## config.mk

```make
export PLATFORM = ihp-sg13g2
export DESIGN_NAME = rf_write_arbiter_flat
export DESIGN_NICKNAME = d
export VERILOG_FILES = /design/src/rtl/riscv_pkg.sv /design/src/rtl/rf_write_arbiter_if.sv /design/src/rtl/rf_write_arbiter_hold.sv /design/src/rtl/rf_write_arbiter.sv /design/src/flat_wrapper.sv
export SDC_FILE = /design/constraint.sdc
export NUM_CORES = 1
export LEC_CHECK = 0
export BUFFER_PORTS_ARGS = -buffer_cell sg13g2_buf_2
export CORE_AREA = 20 20 181 184
export DETAILED_ROUTE_END_ITERATION = 10
export DIE_AREA = 0 0 201 204
export PLACE_DENSITY = 0.68
export SLEW_MARGIN = 25
export SYNTH_ARGS = -nofsm -noshare
export SYNTH_HDL_FRONTEND = slang
export SYNTH_SLANG_ARGS = --single-unit
```

## constraint.sdc

```tcl
create_clock -name clk -period 2.2 [get_ports clk]
set_clock_uncertainty 0.1 [all_clocks]
set_input_delay 0.22 -clock clk [delete_from_list [all_inputs] [get_ports clk]]
set_output_delay 0.22 -clock clk [all_outputs]
set_load 0.02 [all_outputs]
```

## src/rtl/riscv_pkg.sv

```systemverilog
// rtl/riscv_pkg.sv - shared register-file write bus types and widths
package riscv_pkg;

  localparam int XLEN       = 32;
  localparam int REG_ADDR_W = 5;

  // Common shape of the writeback, MDU-result and regfile write buses
  typedef struct packed {
    logic                  we;
    logic [REG_ADDR_W-1:0] rd;
    logic [XLEN-1:0]       data;
  } rf_wr_t;

endpackage

```

## src/rtl/rf_write_arbiter_if.sv

```systemverilog
// rtl/rf_write_arbiter_if.sv - writeback, MDU and regfile write-port bundle
interface rf_write_arbiter_if #(
  parameter int XLEN = riscv_pkg::XLEN
) ();
  import riscv_pkg::*;

  logic                  wb_we_i;
  logic [REG_ADDR_W-1:0] wb_sel_rd_i;
  logic [XLEN-1:0]       wb_data_i;
  logic                  issue_i;
  logic [REG_ADDR_W-1:0] issue_rd_i;
  logic                  mdu_valid_i;
  logic [REG_ADDR_W-1:0] mdu_rd_i;
  logic [XLEN-1:0]       mdu_data_i;
  logic                  mdu_ready_o;
  logic                  rf_we_o;
  logic [REG_ADDR_W-1:0] rf_sel_rd_o;
  logic [XLEN-1:0]       rf_data_o;
  logic [31:0]           busy_o;
  logic                  stall_o;

  modport master (
    output wb_we_i, wb_sel_rd_i, wb_data_i,
    output issue_i, issue_rd_i,
    output mdu_valid_i, mdu_rd_i, mdu_data_i,
    input  mdu_ready_o, rf_we_o, rf_sel_rd_o, rf_data_o, busy_o, stall_o
  );

  modport slave (
    input  wb_we_i, wb_sel_rd_i, wb_data_i,
    input  issue_i, issue_rd_i,
    input  mdu_valid_i, mdu_rd_i, mdu_data_i,
    output mdu_ready_o, rf_we_o, rf_sel_rd_o, rf_data_o, busy_o, stall_o
  );

endinterface

```

## src/rtl/rf_write_arbiter_hold.sv

```systemverilog
// rtl/rf_write_arbiter_hold.sv - one-entry valid/ready holding register for MDU results
module rf_wr_hold
  import riscv_pkg::*;
(
  input  logic                  clk,
  input  logic                  rst_n,
  input  rf_wr_t                in_i,
  output logic                  in_ready_o,
  input  logic                  drain_i,
  output logic                  valid_o,
  output logic [REG_ADDR_W-1:0] rd_o,
  output logic [XLEN-1:0]       data_o
);

  logic                  valid_q, valid_d;
  logic [REG_ADDR_W-1:0] rd_q, rd_d;
  logic [XLEN-1:0]       data_q, data_d;

  // Ready is taken from the flop, so a slot drained this edge refills one edge later
  always_comb begin
    valid_d = valid_q;
    rd_d    = rd_q;
    data_d  = data_q;
    if (valid_q) begin
      if (drain_i) valid_d = 1'b0;
    end else if (in_i.we) begin
      valid_d = 1'b1;
      rd_d    = in_i.rd;
      data_d  = in_i.data;
    end
  end

  always_ff @(posedge clk or negedge rst_n) begin
    if (!rst_n) begin
      valid_q <= 1'b0;
      rd_q    <= '0;
      data_q  <= '0;
    end else begin
      valid_q <= valid_d;
      rd_q    <= rd_d;
      data_q  <= data_d;
    end
  end

  assign in_ready_o = !valid_q;
  assign valid_o    = valid_q;
  assign rd_o       = rd_q;
  assign data_o     = data_q;

endmodule

```

## src/rtl/rf_write_arbiter.sv

```systemverilog
// rtl/rf_write_arbiter.sv - regfile write-port arbiter: writeback first, MDU drains on idle cycles
module rf_write_arbiter #(
  parameter int XLEN         = riscv_pkg::XLEN,
  parameter int STARVE_LIMIT = 4
) (
  input  logic          clk,
  input  logic          rst_n,
  rf_write_arbiter_if.slave bus
);
  import riscv_pkg::*;

  localparam int CNT_W = 4;
  localparam logic [CNT_W-1:0] LIMIT = CNT_W'(STARVE_LIMIT);

  rf_wr_t                mdu_in;
  logic                  hold_valid;
  logic                  hold_drain;
  logic [REG_ADDR_W-1:0] hold_rd;
  logic [XLEN-1:0]       hold_data;

  rf_wr_t                rf_d, rf_q;
  logic [CNT_W-1:0]      starve_d, starve_q;
  logic                  stall_d, stall_q;
  logic [31:0]           busy_d, busy_q;

  assign mdu_in = '{we: bus.mdu_valid_i, rd: bus.mdu_rd_i, data: bus.mdu_data_i};

  rf_wr_hold u_hold (
    .clk        (clk),
    .rst_n      (rst_n),
    .in_i       (mdu_in),
    .in_ready_o (bus.mdu_ready_o),
    .drain_i    (hold_drain),
    .valid_o    (hold_valid),
    .rd_o       (hold_rd),
    .data_o     (hold_data)
  );

  // Writes to x0 are squashed to an all-zero bus, but a held x0 result still drains
  always_comb begin
    hold_drain = hold_valid && !bus.wb_we_i;
    rf_d       = '0;
    if (bus.wb_we_i) begin
      if (bus.wb_sel_rd_i != '0)
        rf_d = '{we: 1'b1, rd: bus.wb_sel_rd_i, data: bus.wb_data_i};
    end else if (hold_valid && hold_rd != '0) begin
      rf_d = '{we: 1'b1, rd: hold_rd, data: hold_data};
    end
  end

  always_comb begin
    starve_d = starve_q;
    if (hold_drain)
      starve_d = '0;
    else if (hold_valid && bus.wb_we_i && starve_q != LIMIT)
      starve_d = starve_q + 1'b1;
    // Stays high while saturated, so a missed bubble re-requests next cycle
    stall_d = (starve_d == LIMIT);
  end

  always_comb begin
    busy_d = busy_q;
    if (hold_drain) busy_d[hold_rd] = 1'b0;
    if (bus.issue_i) busy_d[bus.issue_rd_i] = 1'b1;
    busy_d[0] = 1'b0;
  end

  always_ff @(posedge clk or negedge rst_n) begin
    if (!rst_n) begin
      rf_q     <= '0;
      starve_q <= '0;
      stall_q  <= 1'b0;
      busy_q   <= '0;
    end else begin
      rf_q     <= rf_d;
      starve_q <= starve_d;
      stall_q  <= stall_d;
      busy_q   <= busy_d;
    end
  end

  assign bus.rf_we_o     = rf_q.we;
  assign bus.rf_sel_rd_o = rf_q.rd;
  assign bus.rf_data_o   = rf_q.data;
  assign bus.busy_o      = busy_q;
  assign bus.stall_o     = stall_q;

endmodule
```

## src/flat_wrapper.sv

```systemverilog
// flat-port wrapper written by rule: the top's interface ports become plain ports
module rf_write_arbiter_flat import riscv_pkg::*;
#(
  parameter int XLEN         = riscv_pkg::XLEN,
  parameter int STARVE_LIMIT = 4
)
  (clk, rst_n, bus_wb_we_i, bus_wb_sel_rd_i, bus_wb_data_i, bus_issue_i, bus_issue_rd_i, bus_mdu_valid_i, bus_mdu_rd_i, bus_mdu_data_i, bus_mdu_ready_o, bus_rf_we_o, bus_rf_sel_rd_o, bus_rf_data_o, bus_busy_o, bus_stall_o);
  rf_write_arbiter_if #(.XLEN(XLEN)) bus_i ();
  input  logic clk;
  input  logic rst_n;
  input wire logic [$bits(bus_i.wb_we_i)-1:0] bus_wb_we_i;
  input wire logic [$bits(bus_i.wb_sel_rd_i)-1:0] bus_wb_sel_rd_i;
  input wire logic [$bits(bus_i.wb_data_i)-1:0] bus_wb_data_i;
  input wire logic [$bits(bus_i.issue_i)-1:0] bus_issue_i;
  input wire logic [$bits(bus_i.issue_rd_i)-1:0] bus_issue_rd_i;
  input wire logic [$bits(bus_i.mdu_valid_i)-1:0] bus_mdu_valid_i;
  input wire logic [$bits(bus_i.mdu_rd_i)-1:0] bus_mdu_rd_i;
  input wire logic [$bits(bus_i.mdu_data_i)-1:0] bus_mdu_data_i;
  output wire logic [$bits(bus_i.mdu_ready_o)-1:0] bus_mdu_ready_o;
  output wire logic [$bits(bus_i.rf_we_o)-1:0] bus_rf_we_o;
  output wire logic [$bits(bus_i.rf_sel_rd_o)-1:0] bus_rf_sel_rd_o;
  output wire logic [$bits(bus_i.rf_data_o)-1:0] bus_rf_data_o;
  output wire logic [$bits(bus_i.busy_o)-1:0] bus_busy_o;
  output wire logic [$bits(bus_i.stall_o)-1:0] bus_stall_o;
  assign bus_i.wb_we_i = bus_wb_we_i;
  assign bus_i.wb_sel_rd_i = bus_wb_sel_rd_i;
  assign bus_i.wb_data_i = bus_wb_data_i;
  assign bus_i.issue_i = bus_issue_i;
  assign bus_i.issue_rd_i = bus_issue_rd_i;
  assign bus_i.mdu_valid_i = bus_mdu_valid_i;
  assign bus_i.mdu_rd_i = bus_mdu_rd_i;
  assign bus_i.mdu_data_i = bus_mdu_data_i;
  assign bus_mdu_ready_o = bus_i.mdu_ready_o;
  assign bus_rf_we_o = bus_i.rf_we_o;
  assign bus_rf_sel_rd_o = bus_i.rf_sel_rd_o;
  assign bus_rf_data_o = bus_i.rf_data_o;
  assign bus_busy_o = bus_i.busy_o;
  assign bus_stall_o = bus_i.stall_o;
  rf_write_arbiter #(.XLEN(XLEN), .STARVE_LIMIT(STARVE_LIMIT)) u_core (.clk(clk), .rst_n(rst_n), .bus(bus_i));
endmodule
```

## ihp-sg13g2_excerpts/config.mk

```make
# Some lines of ihp-sg13g2/config.mk
# A value set with ?= is a default, which the design's own settings replace.
export DONT_USE_CELLS += \
sg13g2_lgcp_1 \
sg13g2_sighold \
sg13g2_slgcp_1 \
sg13g2_dfrbp_2
export CORE_MARGIN ?= 17.5
export PLACE_DENSITY ?= 0.65
export MIN_ROUTING_LAYER    ?= Metal2
export MAX_ROUTING_LAYER    ?= Metal5
```

## ihp-sg13g2_excerpts/tech.lef

```lef
# Some lines of ihp-sg13g2/lef/sg13g2_tech.lef
LAYER Metal2
  TYPE ROUTING ;
  DIRECTION VERTICAL ;
  PITCH 0.48 ;
  WIDTH 0.20 ;
END Metal2
LAYER Metal3
  TYPE ROUTING ;
  DIRECTION HORIZONTAL ;
  PITCH 0.42 ;
  WIDTH 0.20 ;
END Metal3
LAYER Metal4
  TYPE ROUTING ;
  DIRECTION VERTICAL ;
  PITCH 0.48 ;
  WIDTH 0.20 ;
END Metal4
LAYER Metal5
  TYPE ROUTING ;
  DIRECTION HORIZONTAL ;
  PITCH 0.42 ;
  WIDTH 0.20 ;
END Metal5
# Some lines of ihp-sg13g2/lef/sg13g2_stdcell.lef
SITE CoreSite
  CLASS CORE ;
  SIZE 0.48 BY 3.78 ;
END CoreSite
```

## ihp-sg13g2_excerpts/setRC.tcl

```tcl
# Some lines of ihp-sg13g2/setRC.tcl
# kohm/um and pF/um, for estimates until the routed wires are extracted.
set_layer_rc -layer Metal2 -resistance 2.53519E-03 -capacitance 1.69121E-04
set_layer_rc -layer Metal3 -resistance 1.54329E-03 -capacitance 1.82832E-04
set_layer_rc -layer Metal4 -resistance 6.31424E-04 -capacitance 1.66454E-04
set_layer_rc -layer Metal5 -resistance 6.84051E-04 -capacitance 8.57431E-05
set_wire_rc -signal -resistance 2.07259E-03 -capacitance 1.73072E-04
set_wire_rc -clock -resistance 2.48603E-03 -capacitance 1.44812E-04
```

## ihp-sg13g2_excerpts/cells.lib

```liberty
/* Excerpt of the cell library that the flow read, with its values unchanged. Cells: for some kinds
   of gate, the type with the most instances after synthesis of the first run. Some cells of the
   worst setup path after synthesis of the first run are included. Some of that path's arcs have
   their delay table, with only the index points near the path's slews and loads. Where several
   tables fit an arc's edges, the slowest sets its delay; tables that set no delay on this path are
   left out. Further tables are examples, with their first few index points only. Everything else is
   left out. */
/* ihp-sg13g2/lib/sg13g2_stdcell_typ_1p20V_25C.lib */
library (sg13g2_stdcell_typ_1p20V_25C) {
  delay_model : table_lookup;
  capacitive_load_unit (1,pf);
  leakage_power_unit : "1pW";
  time_unit : "1ns";
  voltage_unit : "1V";
  nom_temperature : 25;
  nom_voltage : 1.2;
  operating_conditions (sg13g2_stdcell_typ_1p20V_25C) {
    process : 1;
    temperature : 25;
    voltage : 1.2;
  }
  lu_table_template (TIMING_DELAY_7x7ds1) {
    variable_1 : input_net_transition;
    variable_2 : total_output_net_capacitance;
  }
  power_lut_template (passive_POWER_7x1ds1) {
    variable_1 : input_transition_time;
  }
  cell (sg13g2_a21o_1) {
    area : 12.7008;
    cell_leakage_power : 158.296;
    pin (X) {
      direction : "output";
      function : "((A1*A2)+B1)";
      timing () {
        related_pin : "B1";
        timing_sense : positive_unate;
        timing_type : combinational;
        when : "(A1 * !A2)";
        cell_fall (TIMING_DELAY_7x7ds1) {
          index_1 ("0.0186, 0.0966, 0.174");
          index_2 ("0.001, 0.0234");
          values ( \
            "0.0901402, 0.154753", \
            "0.12255, 0.187535", \
            "0.146158, 0.212662" \
          );
        }
      }
    }
    pin (A1) {
      direction : "input";
      capacitance : 0.00271758;
    }
    pin (A2) {
      direction : "input";
      capacitance : 0.00280734;
    }
    pin (B1) {
      direction : "input";
      capacitance : 0.00263163;
    }
  }
  cell (sg13g2_a21oi_1) {
    area : 9.072;
    pin (Y) {
      direction : "output";
      function : "!((A1*A2)+B1)";
      timing () {
        related_pin : "A2";
        timing_sense : negative_unate;
        timing_type : combinational;
        cell_fall (TIMING_DELAY_7x7ds1) {
          index_1 ("0.0186, 0.0966, 0.174");
          index_2 ("0.001, 0.0234, 0.039");
          values ( \
            "0.0437264, 0.138243, 0.202253", \
            "0.0725252, 0.175583, 0.240124", \
            "0.0914559, 0.207923, 0.275062" \
          );
        }
      }
    }
    pin (A1) {
      direction : "input";
      capacitance : 0.00301392;
    }
    pin (A2) {
      direction : "input";
      capacitance : 0.00304949;
    }
    pin (B1) {
      direction : "input";
      capacitance : 0.00287829;
    }
  }
  cell (sg13g2_buf_8) {
    area : 23.5872;
    pin (X) {
      direction : "output";
      function : "A";
      timing () {
        related_pin : "A";
        timing_sense : positive_unate;
        timing_type : combinational;
        cell_rise (TIMING_DELAY_7x7ds1) {
          index_1 ("0.174, 0.3294, 0.6408");
          index_2 ("0.001, 0.1872");
          values ( \
            "0.118276, 0.194256", \
            "0.153844, 0.234287", \
            "0.202884, 0.292883" \
          );
        }
      }
    }
    pin (A) {
      direction : "input";
      capacitance : 0.00856578;
    }
  }
  cell (sg13g2_dfrbpq_1) {
    area : 48.9888;
    cell_leakage_power : 510.516;
    pin (Q) {
      direction : "output";
      function : "IQ";
    }
    pin (CLK) {
      direction : "input";
      capacitance : 0.00276968;
      internal_power () {
        rise_power (passive_POWER_7x1ds1) {
          index_1 ("0.0186, 0.0966");
          values ( \
            "0.0110468, 0.0106605" \
          );
        }
      }
    }
    pin (D) {
      direction : "input";
      capacitance : 0.00141962;
    }
    pin (RESET_B) {
      direction : "input";
      capacitance : 0.00508666;
    }
    ff (IQ,IQN) {
      clear : "RESET_B'";
      clocked_on : "CLK";
      next_state : "D";
    }
  }
  cell (sg13g2_mux2_1) {
    area : 18.144;
    cell_leakage_power : 246.339;
    pin (X) {
      direction : "output";
      function : "(!S*A0)+(S*A1)";
    }
    pin (A0) {
      direction : "input";
      capacitance : 0.00278055;
    }
    pin (A1) {
      direction : "input";
      capacitance : 0.00288461;
    }
    pin (S) {
      direction : "input";
      capacitance : 0.00505031;
    }
  }
  cell (sg13g2_nand2_1) {
    area : 7.2576;
    cell_leakage_power : 81.2456;
    pin (Y) {
      direction : "output";
      function : "!(A*B)";
    }
    pin (A) {
      direction : "input";
      capacitance : 0.00288593;
    }
    pin (B) {
      direction : "input";
      capacitance : 0.00297812;
    }
  }
  cell (sg13g2_nor4_2) {
    area : 21.7728;
    pin (Y) {
      direction : "output";
      function : "!(A+B+C+D)";
      timing () {
        related_pin : "A";
        timing_sense : negative_unate;
        timing_type : combinational;
        cell_rise (TIMING_DELAY_7x7ds1) {
          index_1 ("0.0186, 0.0966");
          index_2 ("0.001, 0.0468, 0.078");
          values ( \
            "0.111204, 0.386114, 0.570494", \
            "0.13666, 0.41212, 0.597162" \
          );
        }
      }
    }
    pin (A) {
      direction : "input";
      capacitance : 0.00575888;
    }
    pin (B) {
      direction : "input";
      capacitance : 0.00571716;
    }
    pin (C) {
      direction : "input";
      capacitance : 0.00567206;
    }
    pin (D) {
      direction : "input";
      capacitance : 0.00553397;
    }
  }
}
```

# == Word level (Yosys, flattened, before mapping) ==
# Index checks and enable logic that the tools add are counted.
# word_totals
reg_bits,112
inputBits,84
output_inout_bits,72
wordCells,45
# classes
n_addsub,1
order_cmp,4
eq_ne,2
muxes,14
bitwise,4
n_reduce_logical,11
# ops
op,count
38-bit two-way mux,3
32-bit two-way mux,2
32-bit AND,1
32-bit inverter,1
32-bit bitwise OR,1
"5-bit by 6-bit < comparator with 1-bit output, second input constant",2
1-bit demux with 5-bit select,2
"5-bit by 1-bit greater-or-equal comparator with 1-bit output, second input constant",2
5-bit nonzero test,2
4-bit two-way mux,2
1-bit logical AND,6
1-bit two-way mux,5
"4-bit by 1-bit adder with 4-bit output, second input constant",1
"4-bit by 3-bit == test with 1-bit output, second input constant",1
"4-bit by 3-bit inequality test with 1-bit output, second input constant",1
1-bit logical NOT,2
2-bit AND reduction,1
1-bit inverter,1

# == Depth between registers and ports, before layout ==
# Gate-level depths: netlist of the first run.
# depth
depth_word,9
ltp_mapped,6
depth_no_buf,3

# == Cells and area by module ==
# Synthesis of the first run repeated with hierarchy kept, for this count alone.
# unflattened
cells_unflattened,472
hier_area_um2,9394.8
# modules_own_cells
module,n_inst,cells_per_inst,area_per_inst_um2,seq_area_each_um2
rf_write_arbiter,1,389,6655.0,3625.2
rf_wr_hold,1,83,2739.7,1861.6

# == Worst setup path after synthesis of the first run ==
# No wires, ideal clock.
# synth_path
kind,input -> register
from,input port bus_wb_sel_rd_i[3]
to,register u_core.rf_q (netlist bit u_core.bus.rf_data_o[2])
setup_time_ns,0.119
arrival_time_ns,0.861
required_time_ns,1.981
path_slack_ns,1.119
stages,4
n_path_buf,1
cell_sequence,nor4_2 buf_8 a21oi_1 a21o_1
# synth_lines
item,line_no,text
from (decl),flat_wrapper.sv:12,input wire logic [$bits(bus_i.wb_sel_rd_i)-1:0] bus_wb_sel_rd_i;
to (signal assigned),rf_write_arbiter.sv:75,rf_q <= rf_d;
to (decl),rf_write_arbiter.sv:21,"rf_wr_t rf_d, rf_q;"

# == The excerpt's cells in the synthesized netlist of the first run ==
# synth_cell_usage
cell,count,total_area_um2
dfrbpq_1,112,5486.7
a21o_1,50,635.0
nand2_1,38,275.8
mux2_1,37,671.3
a21oi_1,34,308.4
buf_8,9,212.3
nor4_2,1,21.8
types not in the excerpt (23),187,1785.2
total,468,9396.6

# == Worst setup path after synthesis of the first run, arc by arc ==
# No wires, ideal clock.
# synth_launch
kind,input -> register
port_arrival_ns,0.2200
# synth_arcs
cell,pins,edges,in_slew_ns,fanout,load_pF,cell_delay_ns,t_out_ns
nor4_2,A to Y,fall to rise,0.0000,6,0.0354,0.3116,0.5316
buf_8,A to X,rise to rise,0.3506,10,0.0310,0.1702,0.7018
a21oi_1,A2 to Y,rise to fall,0.0435,1,0.0026,0.0597,0.7616
a21o_1,B1 to X,fall to fall,0.0387,1,0.0014,0.0997,0.8613
# synth_capture
arrival_time_ns,0.8613
required_time_ns,1.9807
path_slack_ns,1.1194

==> out/results.tsv, run 1 <==
metric	value	unit
crit_start	u_core.u_hold.valid_o$_DFF_PN0_	
finalSetupViolations	0	
violations	max-fanout violations	
insertedDiodeCount	0	
hpwlAfterDp	17060	microns
synth.lib_cells_used.distinct	30	
numCtsBuffers	17	
finalNetCount	756	
worst-endpoint-arrival	1.53	ns
tapcell.inserted	0	
drv_slew	0	
detail_route.wl_per_cell	32.08	microns
die_width	201	microns
critPathRequiredTime	2.28	ns
initial_utilization	36.81	%
timing.hold.worst.class	in -> reg	
reg2reg_depth	5	
synth_largest_type_area_fraction	58.39	%
post_synth_main_area_contributors	dfrbpq_1 (58%), mux2_1 (7.1%), a21o_1 (6.8%)	
crit_fanout	8	
maxCapViolCount	0	
fmaxAchievable	689.4	MHz
crit_end	u_core.bus.rf_data_o[5]$_DFF_PN0_	
ff2ff_setup_slack	0.75	ns
gate_count_of_the_mapped_netlist	468	
leakage	944.7	nW
outcome	finished with violations	
drtAntennaViolNets	0	
drt_drc_violations_left	0	
first_global_vias	4371	
fillerInstances	1486	
power.ir.vdd_worst	2787	uV
grt_start_max_net_pins	17	
yosys_register_bits	112	
die_height	204	microns
final.period_utilization	65.94	%
synth-main-ff-cell	dfrbpq_1	
antenna_found_initial	0	
normalized_max_slew_margin	84.59	%
critical_path_class	reg -> reg	
metal2Wirelength	12230	microns
track_usage	6.946	%
finish.cell_count_without_fillers	670	
worst_r2r_startpoint	u_core.u_hold.valid_o$_DFF_PN0_	
tritoncts	done	
clock-root-buffer	buf_8	
reg2reg_to	u_core.bus.rf_data_o[5]$_DFF_PN0_	
grt_setup_unrepaired	false	
worst-slew-pin-transition	0.3863	ns
cts-root-to-sink-buffers	2	
drt-total-wl	21490	microns
synth.top_cells.by_count	dfrbpq_1 (112), a21o_1 (50), nand2_1 (38)	
final_layout_size_suffix_gt1_share	26.57	%
synthesis.yosys.warnings	1	
globalRoute.totalOverflow	0	
core	25530	sq um
cts_resized	0	
setup.worst_path.start_class	flop	
post_cts_hold_buffer_count	11	
metal3_wire_len	8491	microns
synth_area_leader_cell	dfrbpq_1	
port-buffer-count	154	
die_outline_area	41000	sq um
clkSinkCount	112	
clk_latency	0.30	ns
cts_setup_buffers	0	
detail_route.first_pass.iterations	4	
route.metal4.wl	765	microns
setup-tns-final	0	ns
syn_to_final_growth	24.41	%
post_drt_via_cell_ratio	6.233	
detail_route.iter0.violations	279	
final_hold_violation_count	0	
number_of_max_fanout_violations_in_the_final_report	1	
synth_most_common_cell	dfrbpq_1	
routed-via-count	4176	
placementRows	42	
syn_nets	552	
type_of_destination_of_the_critical_path	flop	
grt_pass1_wl	31930	microns
power_density	532.7	nW/um^2
post_synth.cell_area_avg	20.08	sq um
cts.reportedPaths.clkPinSlew	0.03	ns
area_of_the_mapped_netlist	9397	sq um
ctsHtreeMaxLevel	4	
final_period_minus_worst_setup_slack	1.451	ns
gp_congestion	0.4892	
pin_count	156	
placedCellCount	636	
seq_area_frac_synth	58.39	%
maxUsedRoutingLayer	Metal4	
## how the worst min path moves through the flow
stage | start | endpoint | cells past startpoint
global route | bus_mdu_data_i[2] | u_core.u_hold.data_o[2]$_DFFE_PN0P_ | 2
detailed placement | u_core.bus.busy_o[23]$_DFF_PN0_ | u_core.bus.busy_o[23]$_DFF_PN0_ | 2
CTS | bus_mdu_data_i[5] | u_core.u_hold.data_o[5]$_DFFE_PN0P_ | 2
floorplan | u_core.starve_q[3]$_DFF_PN0_ | u_core.bus.stall_o$_DFF_PN0_ | 1
global placement | u_core.bus.busy_o[26]$_DFF_PN0_ | u_core.bus.busy_o[26]$_DFF_PN0_ | 2
finish | bus_mdu_rd_i[4] | u_core.u_hold.rd_o[4]$_DFFE_PN0P_ | 2
## cell type report
type,instances,area (sq um),area share (%)
Inverter,24,130.6,1.117
Tie cell,1,7.258,0.06208
Sequential cell,112,5487,46.93
Timing Repair Buffer,226,2077,17.77
Multi-Input combinational cell,290,3239,27.70
Clock buffer,17,749.3,6.410
## per-stage QoR
| stage | worst slack (ns) | instance area [sq um] | total power, W | hold WS [ns] | util, % |
|---|---|---|---|---|---|
| global placement | 0.7207 | 10660 | 0.004566 | 0.1927 | 41.77 |
| finish | 0.7494 | 11690 | 0.006228 | 0.01551 | 45.79 |
| global route | 0.6735 | 11690 | 0.006454 | 0.001105 | 45.79 |
| detailed placement | 0.6913 | 10660 | 0.004591 | 0.1887 | 41.77 |
| floorplan | 1.119 | 9397 | 0.004141 | 0.1655 | - |
| CTS | 0.7642 | 11590 | 0.006265 | 0.00005079 | 45.41 |
## cell usage in the layout (no fill, tap or decap), types with 3 or more instances in the layout
master         count
or3_1              6
nor2_1             3
nand2b_1          11
nor3_1            24
buf_2            156
nand2_1           38
inv_1             24
buf_16            16
nor4_1             4
nand3_1            8
or4_1              8
a21oi_1           34
and2_1             3
a22oi_1            4
a21o_1            50
or2_1             14
buf_1             53
dfrbpq_1         112
o21ai_1           20
nor2b_1            4
dlygate4sd3_1     17
nand3b_1          10
nand4_1            5
mux2_1            37
## power by group
part	total, W	internal, W	switching [W]
Clock	0.00165	0.00109	0.000562
Combinational	0.00104	0.000482	0.000556
Sequential	0.00354	0.00335	0.000185
Total	0.00623	0.00492	0.00130
## sequential cells by signal, indices dropped and copies added, names as in the netlist
register,cells
u_core.bus.rf_data_o,32
u_core.u_hold.rd_o,5
u_core.bus.rf_sel_rd_o,5
u_core.bus.stall_o,1
u_core.u_hold.data_o,32
u_core.bus.busy_o,31
u_core.bus.rf_we_o,1
u_core.u_hold.valid_o,1
u_core.starve_q,4
## metal layers
| metal | GRT usage [%] | up-vias |
|---|---|---|
| Metal1 | - | 2098 |
| Metal2 | 18.82 | 1982 |
| Metal3 | 9.734 | 96 |
| Metal4 | 0.1382 | 0 |
| Metal5 | 0 | - |
## cells by family after synthesis
kind of cell | synth area share, %
AND/OR/NAND/NOR | 14.73
other | 0.07724
buffers and inverters | 7.067
flip-flops | 58.39
multiplexers | 7.144
AO/OA/AOI/OAI | 12.59
## worst max-delay path, stage by stage, from the launching register on
cell	delay (ns)
dfrbpq_1	0.26
nand2b_1	0.22
a21oi_2	0.25
buf_2	0.17
buf_1	0.18
a21o_1	0.15
Note: power is estimated with default switching activity, not from simulation.
==> run 2, diff against run 1 <==
--- a/config.mk
+++ b/config.mk
@@ -9,7 +9,7 @@
 export CORE_AREA = 20 20 181 184
 export DETAILED_ROUTE_END_ITERATION = 10
 export DIE_AREA = 0 0 201 204
-export PLACE_DENSITY = 0.68
+export PLACE_DENSITY = 0.7
 export SLEW_MARGIN = 25
 export SYNTH_ARGS = -nofsm -noshare
 export SYNTH_HDL_FRONTEND = slang
==> constraint.sdc (replaced) <==
create_clock -name clk -period 1.3 [get_ports clk]
set_clock_uncertainty 0.1 [all_clocks]
set_input_delay 0.13 -clock clk [delete_from_list [all_inputs] [get_ports clk]]
set_output_delay 0.13 -clock clk [all_outputs]
set_load 0.02 [all_outputs]
==> run 2 against run 1 <==
  * The flow still finishes with violations (max-fanout violations)
  * Clock power up 70%
  * Non-clock buffer count grew 77
  * Flip-flop and latch count is the same
  * Wire length increased by 8.6%
  * Core utilization up 4.8 points
  * Design area increased by 10%
  * Worst hold slack improved by 0.0099 ns
  * Power grew 72%
  * Critical path depth increased by 2
  * Register-to-register slack got worse by 0.59 ns
  * Via count grew 8.5%
  * Critical path type is now in -> reg
==> out/results.tsv, run 2 (synthesis results as in run 1) <==
metric	value	unit	change
outcome	finished with violations		unchanged
violations	max-fanout violations		unchanged
type_of_destination_of_the_critical_path	flop		unchanged
worst-endpoint-arrival	1.31	ns	was 1.53 ns
globalRoute.totalOverflow	0		unchanged
layout_commonest_cell	buf_2		unchanged
power.ir.vdd_worst	9990	uV	was 2787 uV
routed-via-count	4530		was 4,176
worst-slew-pin-transition	0.3110	ns	was 0.3863 ns
detail_route.first_pass.iterations	4		unchanged
drv_slew	0		unchanged
track_usage	7.560	%	was 6.946%
clock-root-buffer	buf_8		unchanged
setup.worst_path.start_class	primary input		was flop
path_cells	dlygate4sd3_1 -> buf_2 -> nor4_2 -> buf_8 -> buf_1 -> a21oi_1 -> a21o_1		was nand2b_1 -> a21oi_2 -> buf_2 -> buf_1 -> a21o_1
clkSinkCount	112		unchanged
insertedDiodeCount	0		unchanged
netsw	0.002266	W	was 0.001303 W
cts-root-to-sink-buffers	2		unchanged
placementRows	42		unchanged
port-buffer-count	154		unchanged
grt_pass1_wl	34610	microns	was 31,930 microns
antenna_found_initial	0		unchanged
tritoncts	done		unchanged
drtAntennaViolNets	0		unchanged
power.share.sequential	55.9	%	was 56.8%
final_hold_violation_count	0		unchanged
stdcell_area	12920	sq um	was 11,690 sq um
number_of_max_fanout_violations_in_the_final_report	1		unchanged
maxCapViolCount	0		unchanged
timing.hold.worst.class	in -> reg		unchanged
critical_path_class	in -> reg		was reg -> reg
cts.reportedPaths.clkPinSlew	0.03	ns	about the same
finalSetupViolations	0		unchanged
cts_setup_buffers	0		unchanged
final_period_minus_worst_setup_slack	1.229	ns	
die_width	201	microns	unchanged
final_layout_size_suffix_gt1_share	26.51	%	was 26.57%
clockPowerShare	26.1	%	was 26.5%
syn_to_final_growth	37.46	%	was 24.41%
grt_setup_unrepaired	false		unchanged
crit_fanout	8		unchanged
detail_route.wl_per_cell	31.24	microns	was 32.08 microns
final_standard_cell_utilization_of_the_core	50.60	%	was 45.79%
numCtsBuffers	17		unchanged
normalized_max_slew_margin	87.60	%	was 84.59%
leakage	904.4	nW	was 944.7 nW
drt_drc_violations_left	0		unchanged
post_cts_hold_buffer_count	75		was 11
combinationalPowerShare	18.0	%	was 16.7%
final.period_utilization	94.53	%	
drt-total-wl	23340	microns	was 21,490 microns
setup-tns-final	0	ns	unchanged
final_cell_mix	buf_2 (170), dfrbpq_1 (112), dlygate4sd3_1 (77)		was buf_2 (156), dfrbpq_1 (112), buf_1 (53)
initial_utilization	36.81	%	unchanged
die_outline_area	41000	sq um	unchanged
finalNetCount	833		was 756
crit_path_max_incr_delay	0.36	ns	was 0.26 ns
core	25530	sq um	unchanged
grt_start_max_net_pins	17		unchanged
pin_count	156		unchanged
die_height	204	microns	unchanged
cts_resized	0		unchanged
gp_congestion	0.5005		was 0.4892
placed_area	10910	sq um	was 10,660 sq um
critPathRequiredTime	1.38	ns	was 2.28 ns
detail_route.iter0.violations	289		was 279
clk_latency	0.30	ns	about the same
power_density	830.9	nW/um^2	was 532.7 nW/um^2
hpwlAfterDp	17430	microns	was 17,060 microns
worst_path_max_delay_cell	dlygate4sd3_1		was dfrbpq_1
post_drt_via_cell_ratio	6.064		was 6.233
power_switching_share	21.11	%	was 20.92%
tapcell.inserted	0		unchanged
first_global_vias	4683		was 4,371
ctsHtreeMaxLevel	4		unchanged
fmaxAchievable	813.8	MHz	
internal_power	0.008466	W	was 0.004924 W
-- run 2: worst paths after layout --
path / start / to / slack [ns] / cells past startpoint
max in group asynchronous: rst_n / u_core.bus.busy_o[4]$_DFF_PN0_ / 0.30 / 4
setup / recovery: bus_wb_sel_rd_i[3] / u_core.bus.rf_data_o[13]$_DFF_PN0_ / 0.07 / 7
hold / removal: bus_issue_rd_i[1] / u_core.bus.busy_o[27]$_DFF_PN0_ / 0.03 / 4
setup reg to reg: u_core.u_hold.valid_o$_DFF_PN0_ / u_core.bus.busy_o[30]$_DFF_PN0_ / 0.16 / 5
min in group asynchronous: rst_n / u_core.bus.rf_data_o[9]$_DFF_PN0_ / 0.37 / 2
hold reg to reg: u_core.bus.busy_o[25]$_DFF_PN0_ / u_core.bus.busy_o[25]$_DFF_PN0_ / 0.20 / 2
-- run 2: layout make-up --
class | count | area [sq um]
Inverter | 24 | 130.6
Fill cell | 1368 | 12610
Tie cell | 1 | 7.258
Multi-Input combinational cell | 290 | 3239
Sequential cell | 112 | 5487
Clock buffer | 17 | 749.3
Timing Repair Buffer | 303 | 3304
-- run 2: metrics by stage --
step                      worst slack (ns)  hold WS [ns]  total power (W)  cells
final                              0.07115       0.02543          0.01073    747
after global routing               0.02742       0.02350          0.01110    747
after global placement              0.1320        0.1896         0.007767    653
after floorplan                     0.2902        0.1256         0.007007    468
after CTS                          0.09745      0.003896          0.01079    745
after detailed placement            0.1496        0.1915         0.007822    653
-- run 2: per-layer routing --
layer	wire [microns]	global-route usage [%]	up-vias	share of wire [%]
Metal5	5	0	-	0.021
Metal4	964	0.2339	2	4.1
Metal3	8966	10.19	141	38
Metal2	13400	20.90	2126	57
Metal1	-	-	2261	-
-- run 2: power by group through the flow --
stage / clock network (W) / registers, W / logic [W]
after floorplan: 0 / 0.00620 / 0.000811
after global placement: 0 / 0.00601 / 0.00176
after detailed placement: 0 / 0.00604 / 0.00179
after CTS: 0.00285 / 0.00600 / 0.00194
after global routing: 0.00295 / 0.00606 / 0.00209
final: 0.00280 / 0.00600 / 0.00193
-- run 2: worst max-delay path, delay by kind of cell --
kind	cells	cell delay [ns]
buffers and inverters	4	0.75
AND/OR/NAND/NOR	1	0.17
AO/OA/AOI/OAI	2	0.25
==> run 3, diff against run 2 <==
--- a/config.mk
+++ b/config.mk
@@ -5,11 +5,11 @@
 export SDC_FILE = /design/constraint.sdc
 export NUM_CORES = 1
 export LEC_CHECK = 0
-export BUFFER_PORTS_ARGS = -buffer_cell sg13g2_buf_2
-export CORE_AREA = 20 20 181 184
+export BUFFER_PORTS_ARGS = -buffer_cell sg13g2_buf_4
+export CORE_AREA = 20 20 175 178
 export DETAILED_ROUTE_END_ITERATION = 10
-export DIE_AREA = 0 0 201 204
-export PLACE_DENSITY = 0.7
+export DIE_AREA = 0 0 195 198
+export PLACE_DENSITY = 0.74
 export SLEW_MARGIN = 25
 export SYNTH_ARGS = -nofsm -noshare
 export SYNTH_HDL_FRONTEND = slang
==> run 3 against run 2 <==
  * The flow still finishes with violations (max-fanout violations)
  * Register-to-register slack worse by 0.04 ns
  * Critical endpoint is now u_core.bus.rf_data_o[9]$_DFF_PN0_
  * Worst setup slack worse by 0.020 ns
  * Largest power group unchanged
  * Die area down 5.8%
  * First-iteration DRC count down 25%
  * Via count about the same
  * Critical path type unchanged
  * Sequential share of layout area down 2.3 points
  * Worst hold slack better by 0.0029 ns
  * Sequential power about the same
  * Highest routed layer is now Metal4
  * Global-route usage up 0.45 points
==> out/results.tsv, run 3 (synthesis results as in run 1) <==
metric	value	unit	change
numCtsBuffers	17		unchanged
tritoncts	done		unchanged
post_drt_via_cell_ratio	6.083		was 6.064
cts.reportedPaths.clkPinSlew	0.03	ns	about the same
normalized_max_slew_margin	87.59	%	was 87.60%
route.metal4.wl	1163	microns	was 964 microns
setup.worst_path.start_class	primary input		unchanged
critPathRequiredTime	1.38	ns	about the same
clock-root-buffer	buf_8		unchanged
ctsHtreeMaxLevel	4		unchanged
final_period_minus_worst_setup_slack	1.249	ns	was 1.229 ns
worst-endpoint-arrival	1.33	ns	was 1.31 ns
pin_count	156		unchanged
fmaxAchievable	800.4	MHz	was 813.8 MHz
crit_fanout	8		unchanged
placed_area	11660	sq um	was 10,910 sq um
combinationalPowerShare	20.0	%	was 18.0%
power_switching_share	20.52	%	was 21.11%
preCtsSetupSlack	0.1292	ns	was 0.1496 ns
final.period_utilization	96.10	%	was 94.53%
tapcell.inserted	0		unchanged
fillerInstances	1179		was 1,368
internal_power	0.008719	W	was 0.008466 W
leakage	779.9	nW	was 904.4 nW
track_usage	8.013	%	was 7.560%
metal2Wirelength	13290	microns	was 13,400 microns
finalNetCount	830		was 833
initial_utilization	39.23	%	was 36.81%
grt_start_max_net_pins	17		unchanged
finalSetupViolations	0		unchanged
number_of_max_fanout_violations_in_the_final_report	1		unchanged
drt-total-wl	23160	microns	was 23,340 microns
power.share.sequential	54.7	%	was 55.9%
detail_route.first_pass.iterations	4		unchanged
die_outline_area	38610	sq um	was 41,000 sq um
syn_to_final_growth	45.47	%	was 37.46%
netsw	0.002251	W	was 0.002266 W
metal3_wire_len	8708	microns	was 8966 microns
power.ir.vdd_worst	10880	uV	was 9990 uV
outcome	finished with violations		unchanged
routed-via-count	4526		was 4,530
hpwlAfterDp	17140	microns	was 17,430 microns
die_height	198	microns	was 204 microns
violations	max-fanout violations		unchanged
setup-tns-final	0	ns	unchanged
worst-slew-pin-transition	0.3112	ns	was 0.3110 ns
clkSinkCount	112		unchanged
final_cell_mix	buf_4 (155), dfrbpq_1 (112), dlygate4sd3_1 (77)		was buf_2 (170), dfrbpq_1 (112), dlygate4sd3_1 (77)
maxCapViolCount	0		unchanged
layout_commonest_cell	buf_4		was buf_2
fin_ws	0.05066	ns	was 0.07115 ns
cts_resized	0		unchanged
port-buffer-count	154		unchanged
antenna_found_initial	0		unchanged
critical_path_class	in -> reg		unchanged
clk_latency	0.29	ns	was 0.30 ns
clockPowerShare	25.2	%	was 26.1%
finish.cell_count_without_fillers	744		was 747
core	23950	sq um	was 25,530 sq um
stdcell_area	13670	sq um	was 12,920 sq um
final_layout_size_suffix_gt1_share	25.81	%	was 26.51%
detail_route.wl_per_cell	31.13	microns	was 31.24 microns
globalRoute.totalOverflow	0		unchanged
detail_route.iter0.violations	217		was 289
drt_drc_violations_left	0		unchanged
drv_slew	0		unchanged
placedCellCount	650		was 653
grt_setup_unrepaired	false		unchanged
die_width	195	microns	was 201 microns
timing.hold.worst.class	in -> reg		unchanged
grt_pass1_wl	34830	microns	was 34,610 microns
first_global_vias	4737		was 4,683
power_density	802.5	nW/um^2	was 830.9 nW/um^2
final_hold_violation_count	0		unchanged
cts-root-to-sink-buffers	2		unchanged
drtAntennaViolNets	0		unchanged
insertedDiodeCount	0		unchanged
placementRows	41		was 42
type_of_destination_of_the_critical_path	flop		unchanged
gp_congestion	0.5495		was 0.5005
final_standard_cell_utilization_of_the_core	57.07	%	was 50.60%
==> run 3: power groups by stage <==
stage,sequential [W],clock (W),combinational (W)
CTS,0.00601,0.00280,0.00221
global placement,0.00602,0,0.00201
floorplan,0.00620,0,0.000811
global route,0.00607,0.00292,0.00235
detailed placement,0.00604,0,0.00204
finish,0.00601,0.00277,0.00220
==> run 3: metal layers <==
metal | vias to the layer above | global-route usage, % | part of all wire [%]
Metal1 | 2257 | - | -
Metal2 | 2120 | 22.42 | 57
Metal3 | 149 | 10.81 | 38
Metal4 | 0 | 0.3258 | 5.0
Metal5 | - | 0 | 0
==> run 3: layout make-up <==
type	instances	area [sq um]	share of cell area, %
Clock buffer	17	749.3	5.482
Sequential cell	112	5487	40.14
Tie cell	1	7.258	0.05309
Multi-Input combinational cell	290	3239	23.69
Inverter	24	130.6	0.9557
Timing Repair Buffer	300	4057	29.68
==> run 3: worst paths after layout <==
check / start / endpoint / slack [ns] / cells after the start
min in group asynchronous: rst_n / u_core.u_hold.data_o[22]$_DFFE_PN0P_ / 0.08 / 2
worst max register to register: u_core.u_hold.valid_o$_DFF_PN0_ / u_core.bus.rf_data_o[28]$_DFF_PN0_ / 0.12 / 5
max in group asynchronous: rst_n / u_core.bus.rf_data_o[13]$_DFF_PN0_ / 0.72 / 3
worst min register to register: u_core.starve_q[3]$_DFF_PN0_ / u_core.bus.stall_o$_DFF_PN0_ / 0.20 / 1
worst min-delay path: bus_issue_rd_i[4] / u_core.bus.busy_o[1]$_DFF_PN0_ / 0.03 / 4
worst max-delay path: bus_wb_sel_rd_i[2] / u_core.bus.rf_data_o[9]$_DFF_PN0_ / 0.05 / 7
==> run 3: critical path, cell delays in order <==
cell and delay [ns]:
dlygate4sd3_1 0.38, buf_4 0.09, nor4_2 0.17, buf_8 0.13, buf_1 0.16, a21oi_1 0.13
a21o_1 0.14
==> run 3: timing repair <==
action	4_1_cts	5_1_grt
setup buffers	0	0
endpoints found under the hold margin	79	0
hold buffers	77	0
==> run 3: per-stage QoR <==
stage | hold slack, ns | total power, W
2_1_floorplan | 0.1256 | 0.007007
3_3_place_gp | 0.1849 | 0.008033
3_5_place_dp | 0.1846 | 0.008086
4_1_cts | 0.007935 | 0.01102
5_1_grt | 0.02232 | 0.01134
6_report | 0.02829 | 0.01097
